--- config.mk ---
export PLATFORM = ihp-sg13g2
export DESIGN_NAME = range_window_monitor_flat
export DESIGN_NICKNAME = d
export VERILOG_FILES = /design/src/rtl/range_window_monitor_if.sv /design/src/rtl/range_window_monitor.sv /design/src/flat_wrapper.sv
export SDC_FILE = /design/constraint.sdc
export NUM_CORES = 1
export LEC_CHECK = 0
export ABC_CLOCK_PERIOD_IN_PS = 1200
export BUFFER_PORTS_ARGS = -buffer_cell sg13g2_buf_2
export CORE_MARGIN = 20
export CORE_UTILIZATION = 49
export DETAILED_ROUTE_END_ITERATION = 10
export PLACE_DENSITY = 0.74
export RECOVER_POWER = 100
export SETUP_SLACK_MARGIN = 0.1
export SYNTH_ARGS = -nofsm -noshare
export SYNTH_HDL_FRONTEND = slang
export SYNTH_SLANG_ARGS = --single-unit
--- constraint.sdc ---
create_clock -name clk -period 1.2 [get_ports clk]
set_input_delay 0.24 -clock clk [delete_from_list [all_inputs] [get_ports clk]]
set_output_delay 0.24 -clock clk [all_outputs]
set_load 0.005 [all_outputs]
--- src/rtl/range_window_monitor_if.sv ---
// Sample/config/status bundle between a sample source and the range window
// monitor. The master drives samples and configuration and observes status;
// the slave is the monitor itself.
interface range_window_monitor_if #(
  parameter int WIDTH     = 4,
  parameter int CNT_WIDTH = 8
);
  logic                 sample_valid;
  logic [WIDTH-1:0]     sample;
  logic                 cfg_we;
  logic [WIDTH-1:0]     cfg_lo;
  logic [WIDTH-1:0]     cfg_hi;
  logic                 clr_count;
  logic                 in_range;
  logic                 z;
  logic                 enter_pulse;
  logic                 exit_pulse;
  logic [CNT_WIDTH-1:0] event_count;
  logic                 cfg_err;

  modport master (
    output sample_valid, sample, cfg_we, cfg_lo, cfg_hi, clr_count,
    input  in_range, z, enter_pulse, exit_pulse, event_count, cfg_err
  );

  modport slave (
    input  sample_valid, sample, cfg_we, cfg_lo, cfg_hi, clr_count,
    output in_range, z, enter_pulse, exit_pulse, event_count, cfg_err
  );
endinterface

--- src/rtl/range_window_monitor.sv ---
// Range window monitor: flags valid unsigned samples strictly inside a
// programmable open window (lo, hi), debounces that into an in-window flag z
// with enter/exit pulses, and counts entries with a saturating counter.
module range_window_monitor #(
  parameter int WIDTH      = 4,
  parameter int LO_DEFAULT = 5,
  parameter int HI_DEFAULT = 10,
  parameter int DEBOUNCE   = 3,
  parameter int CNT_WIDTH  = 8
) (
  input  logic                  clk,
  input  logic                  reset,
  range_window_monitor_if.slave mon
);

  localparam int RUN_W = (DEBOUNCE < 2) ? 1 : $clog2(DEBOUNCE + 1);
  localparam logic [WIDTH-1:0] LO_INIT = WIDTH'(LO_DEFAULT);
  localparam logic [WIDTH-1:0] HI_INIT = WIDTH'(HI_DEFAULT);
  localparam logic [RUN_W-1:0] RUN_TGT = RUN_W'(DEBOUNCE);
  localparam logic [RUN_W-1:0] RUN_ONE = RUN_W'(1);

  typedef enum logic [1:0] {
    ST_OUT      = 2'd0,
    ST_PEND_IN  = 2'd1,
    ST_IN       = 2'd2,
    ST_PEND_OUT = 2'd3
  } state_t;

  // Saturating increment: holds at all-ones instead of wrapping.
  function automatic logic [CNT_WIDTH-1:0] sat_inc(input logic [CNT_WIDTH-1:0] v);
    return (&v) ? v : v + CNT_WIDTH'(1);
  endfunction

  state_t               state_q, state_d;
  logic [RUN_W-1:0]     run_q, run_d;
  logic [WIDTH-1:0]     lo_q, lo_d;
  logic [WIDTH-1:0]     hi_q, hi_d;
  logic                 in_range_q, in_range_d;
  logic                 z_q, z_d;
  logic                 enter_q, enter_d;
  logic                 exit_q, exit_d;
  logic [CNT_WIDTH-1:0] count_q, count_d;
  logic                 win_empty;
  logic                 hit;

  // An empty window (lo >= hi) can never produce a hit.
  assign win_empty = (lo_q >= hi_q);
  assign hit       = (mon.sample > lo_q) && (mon.sample < hi_q) && !win_empty;

  // Next-state logic: configuration writes win over samples and restart the
  // debounce from OUT; otherwise the FSM only advances on valid samples.
  always_comb begin
    state_d    = state_q;
    run_d      = run_q;
    lo_d       = lo_q;
    hi_d       = hi_q;
    in_range_d = in_range_q;

    if (mon.cfg_we) begin
      lo_d       = mon.cfg_lo;
      hi_d       = mon.cfg_hi;
      state_d    = ST_OUT;
      run_d      = '0;
      in_range_d = 1'b0;
    end else if (mon.sample_valid) begin
      in_range_d = hit;
      case (state_q)
        ST_OUT: begin
          if (hit) begin
            if (DEBOUNCE == 1) begin
              state_d = ST_IN;
              run_d   = '0;
            end else begin
              state_d = ST_PEND_IN;
              run_d   = RUN_ONE;
            end
          end
        end
        ST_PEND_IN: begin
          if (hit) begin
            if (run_q + RUN_ONE == RUN_TGT) begin
              state_d = ST_IN;
              run_d   = '0;
            end else begin
              run_d = run_q + RUN_ONE;
            end
          end else begin
            state_d = ST_OUT;
            run_d   = '0;
          end
        end
        ST_IN: begin
          if (!hit) begin
            if (DEBOUNCE == 1) begin
              state_d = ST_OUT;
              run_d   = '0;
            end else begin
              state_d = ST_PEND_OUT;
              run_d   = RUN_ONE;
            end
          end
        end
        ST_PEND_OUT: begin
          if (!hit) begin
            if (run_q + RUN_ONE == RUN_TGT) begin
              state_d = ST_OUT;
              run_d   = '0;
            end else begin
              run_d = run_q + RUN_ONE;
            end
          end else begin
            state_d = ST_IN;
            run_d   = '0;
          end
        end
        default: begin
          state_d = ST_OUT;
          run_d   = '0;
        end
      endcase
    end

    // z follows the next state; a config-forced drop is silent.
    z_d     = (state_d == ST_IN) || (state_d == ST_PEND_OUT);
    enter_d = z_d && !z_q;
    exit_d  = !z_d && z_q && !mon.cfg_we;

    // Clear wins over accumulated count but still records a coincident entry.
    count_d = count_q;
    if (mon.clr_count) begin
      count_d = enter_d ? CNT_WIDTH'(1) : '0;
    end else if (enter_d) begin
      count_d = sat_inc(count_q);
    end
  end

  // State and output registers with synchronous reset.
  always_ff @(posedge clk) begin
    if (reset) begin
      state_q    <= ST_OUT;
      run_q      <= '0;
      lo_q       <= LO_INIT;
      hi_q       <= HI_INIT;
      in_range_q <= 1'b0;
      z_q        <= 1'b0;
      enter_q    <= 1'b0;
      exit_q     <= 1'b0;
      count_q    <= '0;
    end else begin
      state_q    <= state_d;
      run_q      <= run_d;
      lo_q       <= lo_d;
      hi_q       <= hi_d;
      in_range_q <= in_range_d;
      z_q        <= z_d;
      enter_q    <= enter_d;
      exit_q     <= exit_d;
      count_q    <= count_d;
    end
  end

  assign mon.in_range    = in_range_q;
  assign mon.z           = z_q;
  assign mon.enter_pulse = enter_q;
  assign mon.exit_pulse  = exit_q;
  assign mon.event_count = count_q;
  assign mon.cfg_err     = win_empty;

endmodule

--- src/flat_wrapper.sv ---
// flat-port wrapper written by rule: the top's interface ports become plain ports
module range_window_monitor_flat 
#(
  parameter int WIDTH      = 4,
  parameter int LO_DEFAULT = 5,
  parameter int HI_DEFAULT = 10,
  parameter int DEBOUNCE   = 3,
  parameter int CNT_WIDTH  = 8
)
  (clk, reset, mon_sample_valid, mon_sample, mon_cfg_we, mon_cfg_lo, mon_cfg_hi, mon_clr_count, mon_in_range, mon_z, mon_enter_pulse, mon_exit_pulse, mon_event_count, mon_cfg_err);
  range_window_monitor_if #(.WIDTH(WIDTH), .CNT_WIDTH(CNT_WIDTH)) mon_i ();
  input  logic clk;
  input  logic reset;
  input wire logic [$bits(mon_i.sample_valid)-1:0] mon_sample_valid;
  input wire logic [$bits(mon_i.sample)-1:0] mon_sample;
  input wire logic [$bits(mon_i.cfg_we)-1:0] mon_cfg_we;
  input wire logic [$bits(mon_i.cfg_lo)-1:0] mon_cfg_lo;
  input wire logic [$bits(mon_i.cfg_hi)-1:0] mon_cfg_hi;
  input wire logic [$bits(mon_i.clr_count)-1:0] mon_clr_count;
  output wire logic [$bits(mon_i.in_range)-1:0] mon_in_range;
  output wire logic [$bits(mon_i.z)-1:0] mon_z;
  output wire logic [$bits(mon_i.enter_pulse)-1:0] mon_enter_pulse;
  output wire logic [$bits(mon_i.exit_pulse)-1:0] mon_exit_pulse;
  output wire logic [$bits(mon_i.event_count)-1:0] mon_event_count;
  output wire logic [$bits(mon_i.cfg_err)-1:0] mon_cfg_err;
  assign mon_i.sample_valid = mon_sample_valid;
  assign mon_i.sample = mon_sample;
  assign mon_i.cfg_we = mon_cfg_we;
  assign mon_i.cfg_lo = mon_cfg_lo;
  assign mon_i.cfg_hi = mon_cfg_hi;
  assign mon_i.clr_count = mon_clr_count;
  assign mon_in_range = mon_i.in_range;
  assign mon_z = mon_i.z;
  assign mon_enter_pulse = mon_i.enter_pulse;
  assign mon_exit_pulse = mon_i.exit_pulse;
  assign mon_event_count = mon_i.event_count;
  assign mon_cfg_err = mon_i.cfg_err;
  range_window_monitor #(.WIDTH(WIDTH), .LO_DEFAULT(LO_DEFAULT), .HI_DEFAULT(HI_DEFAULT), .DEBOUNCE(DEBOUNCE), .CNT_WIDTH(CNT_WIDTH)) u_core (.clk(clk), .reset(reset), .mon(mon_i));
endmodule
Word-level counts from Yosys, hierarchy flattened
Index checks and enable logic that the tools add are counted.
Widths: inputs -> output; s select.
{ "word_totals": {"in_bits": 17, "ff_bits": 24, "output_inout_bits": 13, "word_cells": 58} }
{ "classes": {"eq_ne": 9, "mux": 19, "n_lt_le_gt_ge": 3, "addsub": 2, "reduce_logical": 16} }
{ "ops": {"columns": ["cell", "count"], "rows": [
  ["$mux 2", 13],
  ["$mux 8", 3],
  ["$pmux 2 s4", 2],
  ["$eq 2x2->1 const B", 5],
  ["$add 8x1->8 const B", 1],
  ["$reduce_and 8->1", 1],
  ["$logic_and 1x1->1", 5],
  ["$ge 4x4->1", 1],
  ["$gt 4x4->1", 1],
  ["$logic_not 1->1", 4],
  ["$lt 4x4->1", 1],
  ["$ne 2x2->1 const B", 2],
  ["$reduce_and 3->1", 1],
  ["$add 2x1->2 const B", 1],
  ["$eq 2x1->1 const B", 1],
  ["$logic_not 2->1", 1],
  ["$ne 2x1->1 const B", 1],
  ["$reduce_and 2->1", 1],
  ["$reduce_bool 2->1", 1],
  ["$reduce_or 2->1", 1],
  ["$logic_or 1x1->1", 1],
  ["$mux 1", 1]
]} }

Longest topological paths before layout
Gate-level depths: netlist of run 1.
{ "logic_depth": {"depth_word": 12, "mapped_depth": 7, "ltp_nobuf": 6} }

Worst setup path after synthesis of run 1
OpenSTA, ideal clock, no wires.
{ "synth_path": {"path_kind": "input-to-reg", "from": "in mon_sample[3]", "to": "reg u_core.count_q[6], in the netlist u_core.mon.event_count[6]", "setup_time_ns": 0.122, "cell_stages": 7, "arrival_time_ns": 1.025, "setup_slack_ns": 0.053, "path_cell_list": "or2_1 a21o_1 a22oi_1 buf_4 and4_2 and4_1 nor3_1"} }
{ "synth_between": {"elab_chain_cells": 12, "word_cells_on_any_way": 17} }
{ "synth_rtl": {"columns": ["item", "line", "source"], "rows": [
  ["from (decl)", "flat_wrapper.sv:15", "input wire logic [$bits(mon_i.sample)-1:0] mon_sample;"],
  ["$gt 4x4->1 / $lt 4x4->1 (equally long branches)", "range_window_monitor.sv:48", "assign hit = (mon.sample > lo_q) && (mon.sample < hi_q) && !win_empty;"],
  ["$logic_and 1x1->1 (*) (2 in a row)", "range_window_monitor.sv:48", null],
  ["$mux 2, on equally long branches", null, null],
  ["$pmux 2 s4 (*)", "range_window_monitor.sv:67", "case (state_q)"],
  ["$mux 2 (*)", "range_window_monitor.sv:65", "end else if (mon.sample_valid) begin"],
  ["$mux 2 (*)", "range_window_monitor.sv:59", "if (mon.cfg_we) begin"],
  ["$eq 2x2->1", "range_window_monitor.sv:124", "z_d = (state_d == ST_IN) || (state_d == ST_PEND_OUT);"],
  ["$logic_or 1x1->1 (*)", "range_window_monitor.sv:124", null],
  ["$logic_and 1x1->1 (*)", "range_window_monitor.sv:125", "enter_d = z_d && !z_q;"],
  ["$reduce_bool 2->1 (no line) (*)", null, null],
  ["$reduce_and 2->1 (no line) (*)", null, null],
  ["to (signal assigned)", "range_window_monitor.sv:158", "count_q <= count_d;"],
  ["to (decl)", "range_window_monitor.sv:42", "logic [CNT_WIDTH-1:0] count_q, count_d;"]
]} }
Mark *: on every way between the ends. The rest lies on a longest branch, timed or not.
A chain may end at the register's enable or synchronous reset.

Final worst setup path of run 1
{ "layout_path": {"from": "reg u_core.lo_q[3]", "to": "reg u_core.count_q[5], in the netlist u_core.mon.event_count[5]"} }
{ "layout_between": {"elab_chain_cells": 12, "word_cells_on_any_way": 18} }
{ "layout_rtl": {"columns": ["item", "line", "source"], "rows": [
  ["from (decl)", "range_window_monitor.sv:36", "logic [WIDTH-1:0] lo_q, lo_d;"],
  ["from (signal assigned)", "range_window_monitor.sv:152", "lo_q <= lo_d;"],
  ["$gt 4x4->1 / $ge 4x4->1 (equally long branches)", "range_window_monitor.sv:48, range_window_monitor.sv:47", null],
  ["$logic_and 1x1->1 / $logic_not 1->1 (equally long branches)", "range_window_monitor.sv:48", null],
  ["$logic_and 1x1->1 (*)", "range_window_monitor.sv:48", null],
  ["$mux 2, on equally long branches", null, null],
  ["$pmux 2 s4 (*)", "range_window_monitor.sv:67", null],
  ["$mux 2 (*)", "range_window_monitor.sv:65", null],
  ["$mux 2 (*)", "range_window_monitor.sv:59", null],
  ["$eq 2x2->1", "range_window_monitor.sv:124", null],
  ["$logic_or 1x1->1 (*)", "range_window_monitor.sv:124", null],
  ["$logic_and 1x1->1 (*)", "range_window_monitor.sv:125", null],
  ["$reduce_bool 2->1 (no line) (*)", null, null],
  ["$reduce_and 2->1 (no line) (*)", null, null]
]} }
Marks and branches as above.

==> impl_metrics.yaml, run 1 <==
setup_path:
  cp.required_ps: 1260
  cp_slowest_cell: "dfrbpq_2"
  worstSetupStartpointType: "flop"
  worst_ep_arrival_time_ps: 1310
  cpPeakStageDelay_ps: 200
  rr_endpoint: "u_core.mon.event_count[5]"
  worst_path_most_repeated_cell: "buf_1"
  critPathKind: "reg -> reg"
  crit_fanout: 5
  crit_family: "simple AND/OR/NAND/NOR gates"
  end_kind: "flop"
  path_buf_inv: 2
  worstRegToRegCells: 8
  rr_startpoint: "u_core.lo_q[3]"
  ff2ff_setup_slack_ps: -50
  crit_chain: "or2_1 > a21o_1 > a22oi_1 > buf_1 > and4_2 > buf_1 > nor2_1 > nor3_1"
logic_synthesis:
  syn_area_um2: 2420
  synthCells: 155
  synth_top_cell_by_area: "dfrbpq_1"
  seq_area_frac_synth_pct: 46.6
  synth_top_area_share_pct: 46.6
  synth_cell_type_count: 29
  ys_top_cells_by_area: "dfrbpq_1 47%, a21oi_1 4.9%, nand2_1 4.2%, nand2b_1 4.1%, nor2_1 3.6%"
  yosys_warnings: 1
  syn_area_per_cell_um2: 15.6
  ys_ff_latch: 23
  ys_top_cells_by_count: "23 x dfrbpq_1, 14 x nand2_1, 13 x a21oi_1"
  synth.most_common_cell: "dfrbpq_1"
  synth-main-ff-cell: "dfrbpq_1"
sta:
  tightest_slew_ps: 231
  setup_tns_ps: -120
  rsz0062_at_grt: "yes"
  setup_slack_ps: -54.2
  whs_ps: 225
  setup_viol: 5
  finalHoldViolations: 0
  finalCritPeriodShare_pct: 105
  fanout_violations: 0
  relSlewSlack_pct: 90.8
  fmax_mhz: 797
  min_period_ps: 1250
  finalMaxSlewViolations: 0
  final.setup_skew_ps: 2.12
die:
  die_area_um2: 12200
  pin_count: 30
  nWellTaps: 0
  initial_utilization_pct: 54.0
  die_y_um: 110
  core.rowCount: 17
  die_w_um: 110
  core_area_um2: 4470
global_route:
  antenna_found_initial: 0
  grt_first_pass_wirelength_um: 8010
  grt_max_degree: 9
  grt_usage_pct: 5.93
  grt_overflow: 0
  grt_pass1_vias: 1323
hold_path:
  holdPathStages: 3
  worstHoldStart: "mon_cfg_lo[3]"
  hp-class: "in -> reg"
  min_to: "u_core.lo_q[3]"
final_layout:
  diodes: 0
  fill_cells: 218
  syn2layout_area_growth_pct: 37.2
  drive_gt1_share_pct: 22.1
  finalNetCount: 271
  layout.cells.non_filler: 253
clock_tree:
  cts_tree: "built"
  clk_latency_ps: 180
  cts_hold_repair.buffers: 0
  cts-root-buf: "buf_4"
  clk_pin_slew_worst_paths_ps: 40
  cts_num_sinks: 23
  cts-buffers-inserted: 5
  h-tree-depth: 2
  clk_path_buf_depth: 2
status:
  outcome: "complete, but fails checks"
  violations: "negative setup slack"
detailed_routing:
  wire_per_inst_um: 19.7
  wl_um: 5000
  first_iter_violations: 72
  drtAntennaViolNets: 0
  post-route-drc-count: 0
  vias: 1362
  via_per_inst: 5.38
  drtPass1Iterations: 4
placed_design:
  post-dp-hpwl_um: 3710
  port_buffers: 29
  post-place-ws_ps: -136
  dp.cells: 225
  place.gp.congestion: 0.503
flow_run:
  cap_viol_max_count: 0
power_and_ir_drop:
  p_leak_uw: 0.0879
  peakVddDrop_mv: 5.12
  power_uw: 1560
  p_per_area_nw_per_um2: 469
## timing repair
action / in CTS / in global routing
setup buffers: 10 / 12
pin swaps: 18 / 9
setup endpoints to repair: 15 / 16
resized for setup: 24 / 9
## layout make-up
type | instances | area, um2 | share of cell area [%]
flip-flops and latches | 23 | 1140 | 34.4
repair buffers | 76 | 630 | 19.0
inverters | 10 | 61.7 | 1.86
clock buffers | 5 | 72.6 | 2.19
multi-input cells | 115 | 1240 | 37.4
tie cells | 23 | 167 | 5.03
clock inverters | 1 | 5.44 | 0.164
## per-stage QoR
step                cell area [um2]  utilization [%]
global route                   3320             74.2
global placement               2960             66.1
finish                         3320             74.2
detailed placement             2960             66.1
CTS                            3200             71.6
floorplan                      2580                -
## flip-flops by register name (all words and copies together) (netlist names)
signal                  flops
u_core.state_q              2
u_core.mon.exit_pulse       1
u_core.mon.event_count      8
u_core.run_q                2
u_core.hi_q                 4
u_core.mon.in_range         1
u_core.mon.enter_pulse      1
u_core.lo_q                 4
## cells by family after synthesis
logic type,count (synthesis),share of synthesized area [%]
compound gates,24,10.2
buf+inv,16,5.33
mux,5,3.83
xor+xnor,6,3.60
flops,23,46.6
simple gates,80,30.1
other cells,1,0.300
## power breakdown
group	switching [uW]	total (uW)	internal, uW
sequential	9.22	1060	1050
clock	149	304	156
combinational	95.6	194	97.9
total	254	1560	1300
## placed cells by master (no fill, tap or decap), types with 2 or more instances in the layout
cell type  count
or2_1          7
inv_1          9
buf_8          2
nor2_1        10
buf_4          6
nand2b_1      11
nand2_2        3
o21ai_1        4
nor3_1         3
nand3_1        6
buf_1         52
nor4_2         3
xor2_1         5
buf_2         21
tiehi         23
and3_1         3
dfrbpq_1      16
and4_1         3
a22oi_1        2
nor2b_1        6
a21oi_1        9
dfrbpq_2       7
nand4_1        4
a21oi_2        4
nand2_1       11
mux2_1         4
and2_1         3
a221oi_1       4
nor2b_2        2
nor2_2         2
## tightest hold or removal path, delay by kind of cell
family / cells / cell delay (ps)
and+or+nand+nor: 1 / 30
AOI/OAI and AO/OA: 1 / 50
buffers and inverters: 1 / 60
## metal layers
layer	part of all wire (%)	track usage [%]	wire length [um]
Metal5	0.16	0	8
Metal4	5.4	0.0393	271
Metal3	39	8.56	1970
Metal2	55	16.1	2750
## worst max path at each step
stage                        start                        end  cells after the start
floorplan            mon_sample[3]            u_core.run_q[0]                      7
CTS                 u_core.lo_q[1]                mon_cfg_err                      8
detailed placement   mon_sample[3]  u_core.mon.event_count[6]                      7
finish              u_core.lo_q[3]  u_core.mon.event_count[5]                      8
global route        u_core.lo_q[1]  u_core.mon.event_count[4]                      9
global placement     mon_sample[2]            u_core.run_q[1]                      8
Note: power is estimated with default switching activity, not from simulation.
==> run 2, diff against run 1 <==
Settings changed: CTS_CLUSTER_SIZE set to 5, SKIP_LAST_GASP set to 1.
==> run 2 against run 1 <==
Against the previous run: the run still ends with negative setup slack unresolved; flip-flop and latch count unchanged; wire length unchanged; critical path depth unchanged; critical endpoint unchanged; largest power group unchanged.
==> impl_metrics.yaml, run 2 (synthesis gave the netlist of run 1 again) <==
setup_path:
  cp.required_ps: 1260
  cpPeakStageDelay_ps: 200
  critPathKind: "reg -> reg"
  crit_fanout: 5
  end_kind: "flop"
  worst_path_most_repeated_cell: "buf_1"
  worst_ep_arrival_time_ps: 1310
  rr_endpoint: "u_core.mon.event_count[5]"
  worstRegToRegCells: 8
  crit_family: "simple AND/OR/NAND/NOR gates"
  ff2ff_setup_slack_ps: -50
  worstSetupStartpointType: "flop"
  rr_startpoint: "u_core.lo_q[3]"
  path_buf_inv: 2
  crit_chain: "or2_1 > a21o_1 > a22oi_1 > buf_1 > and4_2 > buf_1 > nor2_1 > nor3_1"
  cp_slowest_cell: "dfrbpq_2"
status:
  violations: "negative setup slack"
  outcome: "complete, but fails checks"
sta:
  fmax_mhz: 797
  min_period_ps: 1250
  tightest_slew_ps: 231
  relSlewSlack_pct: 90.8
  finalCritPeriodShare_pct: 105
  finalMaxSlewViolations: 0
  rsz0062_at_grt: "yes"
  final.setup_skew_ps: 2.12
  setup_viol: 5
  setup_slack_ps: -54.2
  finalHoldViolations: 0
  fanout_violations: 0
global_route:
  antenna_found_initial: 0
  grt_pass1_vias: 1323
  grt_overflow: 0
  grt_first_pass_wirelength_um: 8010
  grt_usage_pct: 5.93
  grt_max_degree: 9
die:
  initial_utilization_pct: 54.0
  die_y_um: 110
  die_area_um2: 12200
  nWellTaps: 0
  core_area_um2: 4470
  die_w_um: 110
  core.rowCount: 17
  pin_count: 30
detailed_routing:
  wire_per_inst_um: 19.7
  first_iter_violations: 72
  wl_metal3_um: 1970
  vias: 1362
  drtAntennaViolNets: 0
  drt-metal2-wl_um: 2750
  dr_wl_metal4_um: 271
  via_per_inst: 5.38
  drtPass1Iterations: 4
  wl_um: 5000
  post-route-drc-count: 0
power_and_ir_drop:
  peakVddDrop_mv: 5.12
  p_clk_share_pct: 19.6
  combPwrFrac_pct: 12.4
  p_leak_uw: 0.0879
  p_int_uw: 1300
  switching_share_pct: 16.3
  power_uw: 1560
  seq_power_share_pct: 68.0
  power.switching_uw: 254
  p_per_area_nw_per_um2: 469
final_layout:
  layout_commonest_cell: "buf_1"
  finalNetCount: 271
  diodes: 0
  most-common-layout-cells: "52 x buf_1, 23 x tiehi, 21 x buf_2, 16 x dfrbpq_1"
  drive_gt1_share_pct: 22.1
  design_area_um2: 3320
  syn2layout_area_growth_pct: 37.2
  layout.cells.non_filler: 253
  largest_reg_flops: 8
hold_path:
  worstHoldStart: "mon_cfg_lo[3]"
  min_to: "u_core.lo_q[3]"
  hp-class: "in -> reg"
  holdPathStages: 3
placed_design:
  post-dp-hpwl_um: 3710
  port_buffers: 29
  place.gp.congestion: 0.503
  dp.cells: 225
  placed_area_um2: 2960
clock_tree:
  cts_num_sinks: 23
  cts-buffers-inserted: 5
  cts-root-buf: "buf_4"
  cts_tree: "built"
  clk_path_buf_depth: 2
  clk_latency_ps: 180
  clk_pin_slew_worst_paths_ps: 40
  cts_hold_repair.buffers: 0
  h-tree-depth: 2
flow_run:
  cap_viol_max_count: 0
==> run 2: cell counts in the layout (fill, tap and decap cells not counted) <==
Identical to the previous run, type by type.
==> run 2: repair_timing <==
item	in CTS	in global routing
setup endpoints to repair	15	16
resized for setup	24	9
pin swaps	18	9
setup buffers	10	12
==> run 2: worst max path at each step <==
stage | cells after the start | end | from
floorplan | 7 | u_core.run_q[0] | mon_sample[3]
global placement | 8 | u_core.run_q[1] | mon_sample[2]
detailed placement | 7 | u_core.mon.event_count[6] | mon_sample[3]
CTS | 8 | mon_cfg_err | u_core.lo_q[1]
global route | 9 | u_core.mon.event_count[4] | u_core.lo_q[1]
finish | 8 | u_core.mon.event_count[5] | u_core.lo_q[3]
==> run 2: per-stage QoR <==
stage / setup slack, ps / util (%) / setup TNS (ps) / hold slack [ps]
6_report: -54.2 / 74.2 / -120 / 225
5_1_grt: -164 / 74.2 / -1510 / 212
3_5_place_dp: -136 / 66.1 / -1040 / 330
3_3_place_gp: -95.3 / 66.1 / -632 / 317
2_1_floorplan: 77.1 / - / 0 / 292
4_1_cts: 14.2 / 71.6 / 0 / 218
==> run 2: final cells by class <==
cell class | instances | area, um2
Multi-Input combinational cell | 115 | 1240
Fill cell | 218 | 1160
Sequential cell | 23 | 1140
Timing Repair Buffer | 76 | 630
Tie cell | 23 | 167
Clock buffer | 5 | 72.6
Inverter | 10 | 61.7
Clock inverter | 1 | 5.44
==> run 2: worst min-delay path: cells and delay by family <==
family	cells	cell delay, ps
compound gates	1	50
buf+inv	1	60
simple gates	1	30
==> run 2: routing by layer <==
layer	track usage [%]	share of wire (%)
Metal5	0	0.16
Metal4	0.0393	5.4
Metal3	8.56	39
Metal2	16.1	55
==> run 2: power groups by stage <==
stage	combinational (uW)	clock (uW)	sequential, uW
final	194	304	1060
after global routing	213	347	1060
after CTS	165	320	1060
after detailed placement	141	0	1070
after global placement	137	0	1060
after floorplan	87.4	0	1060
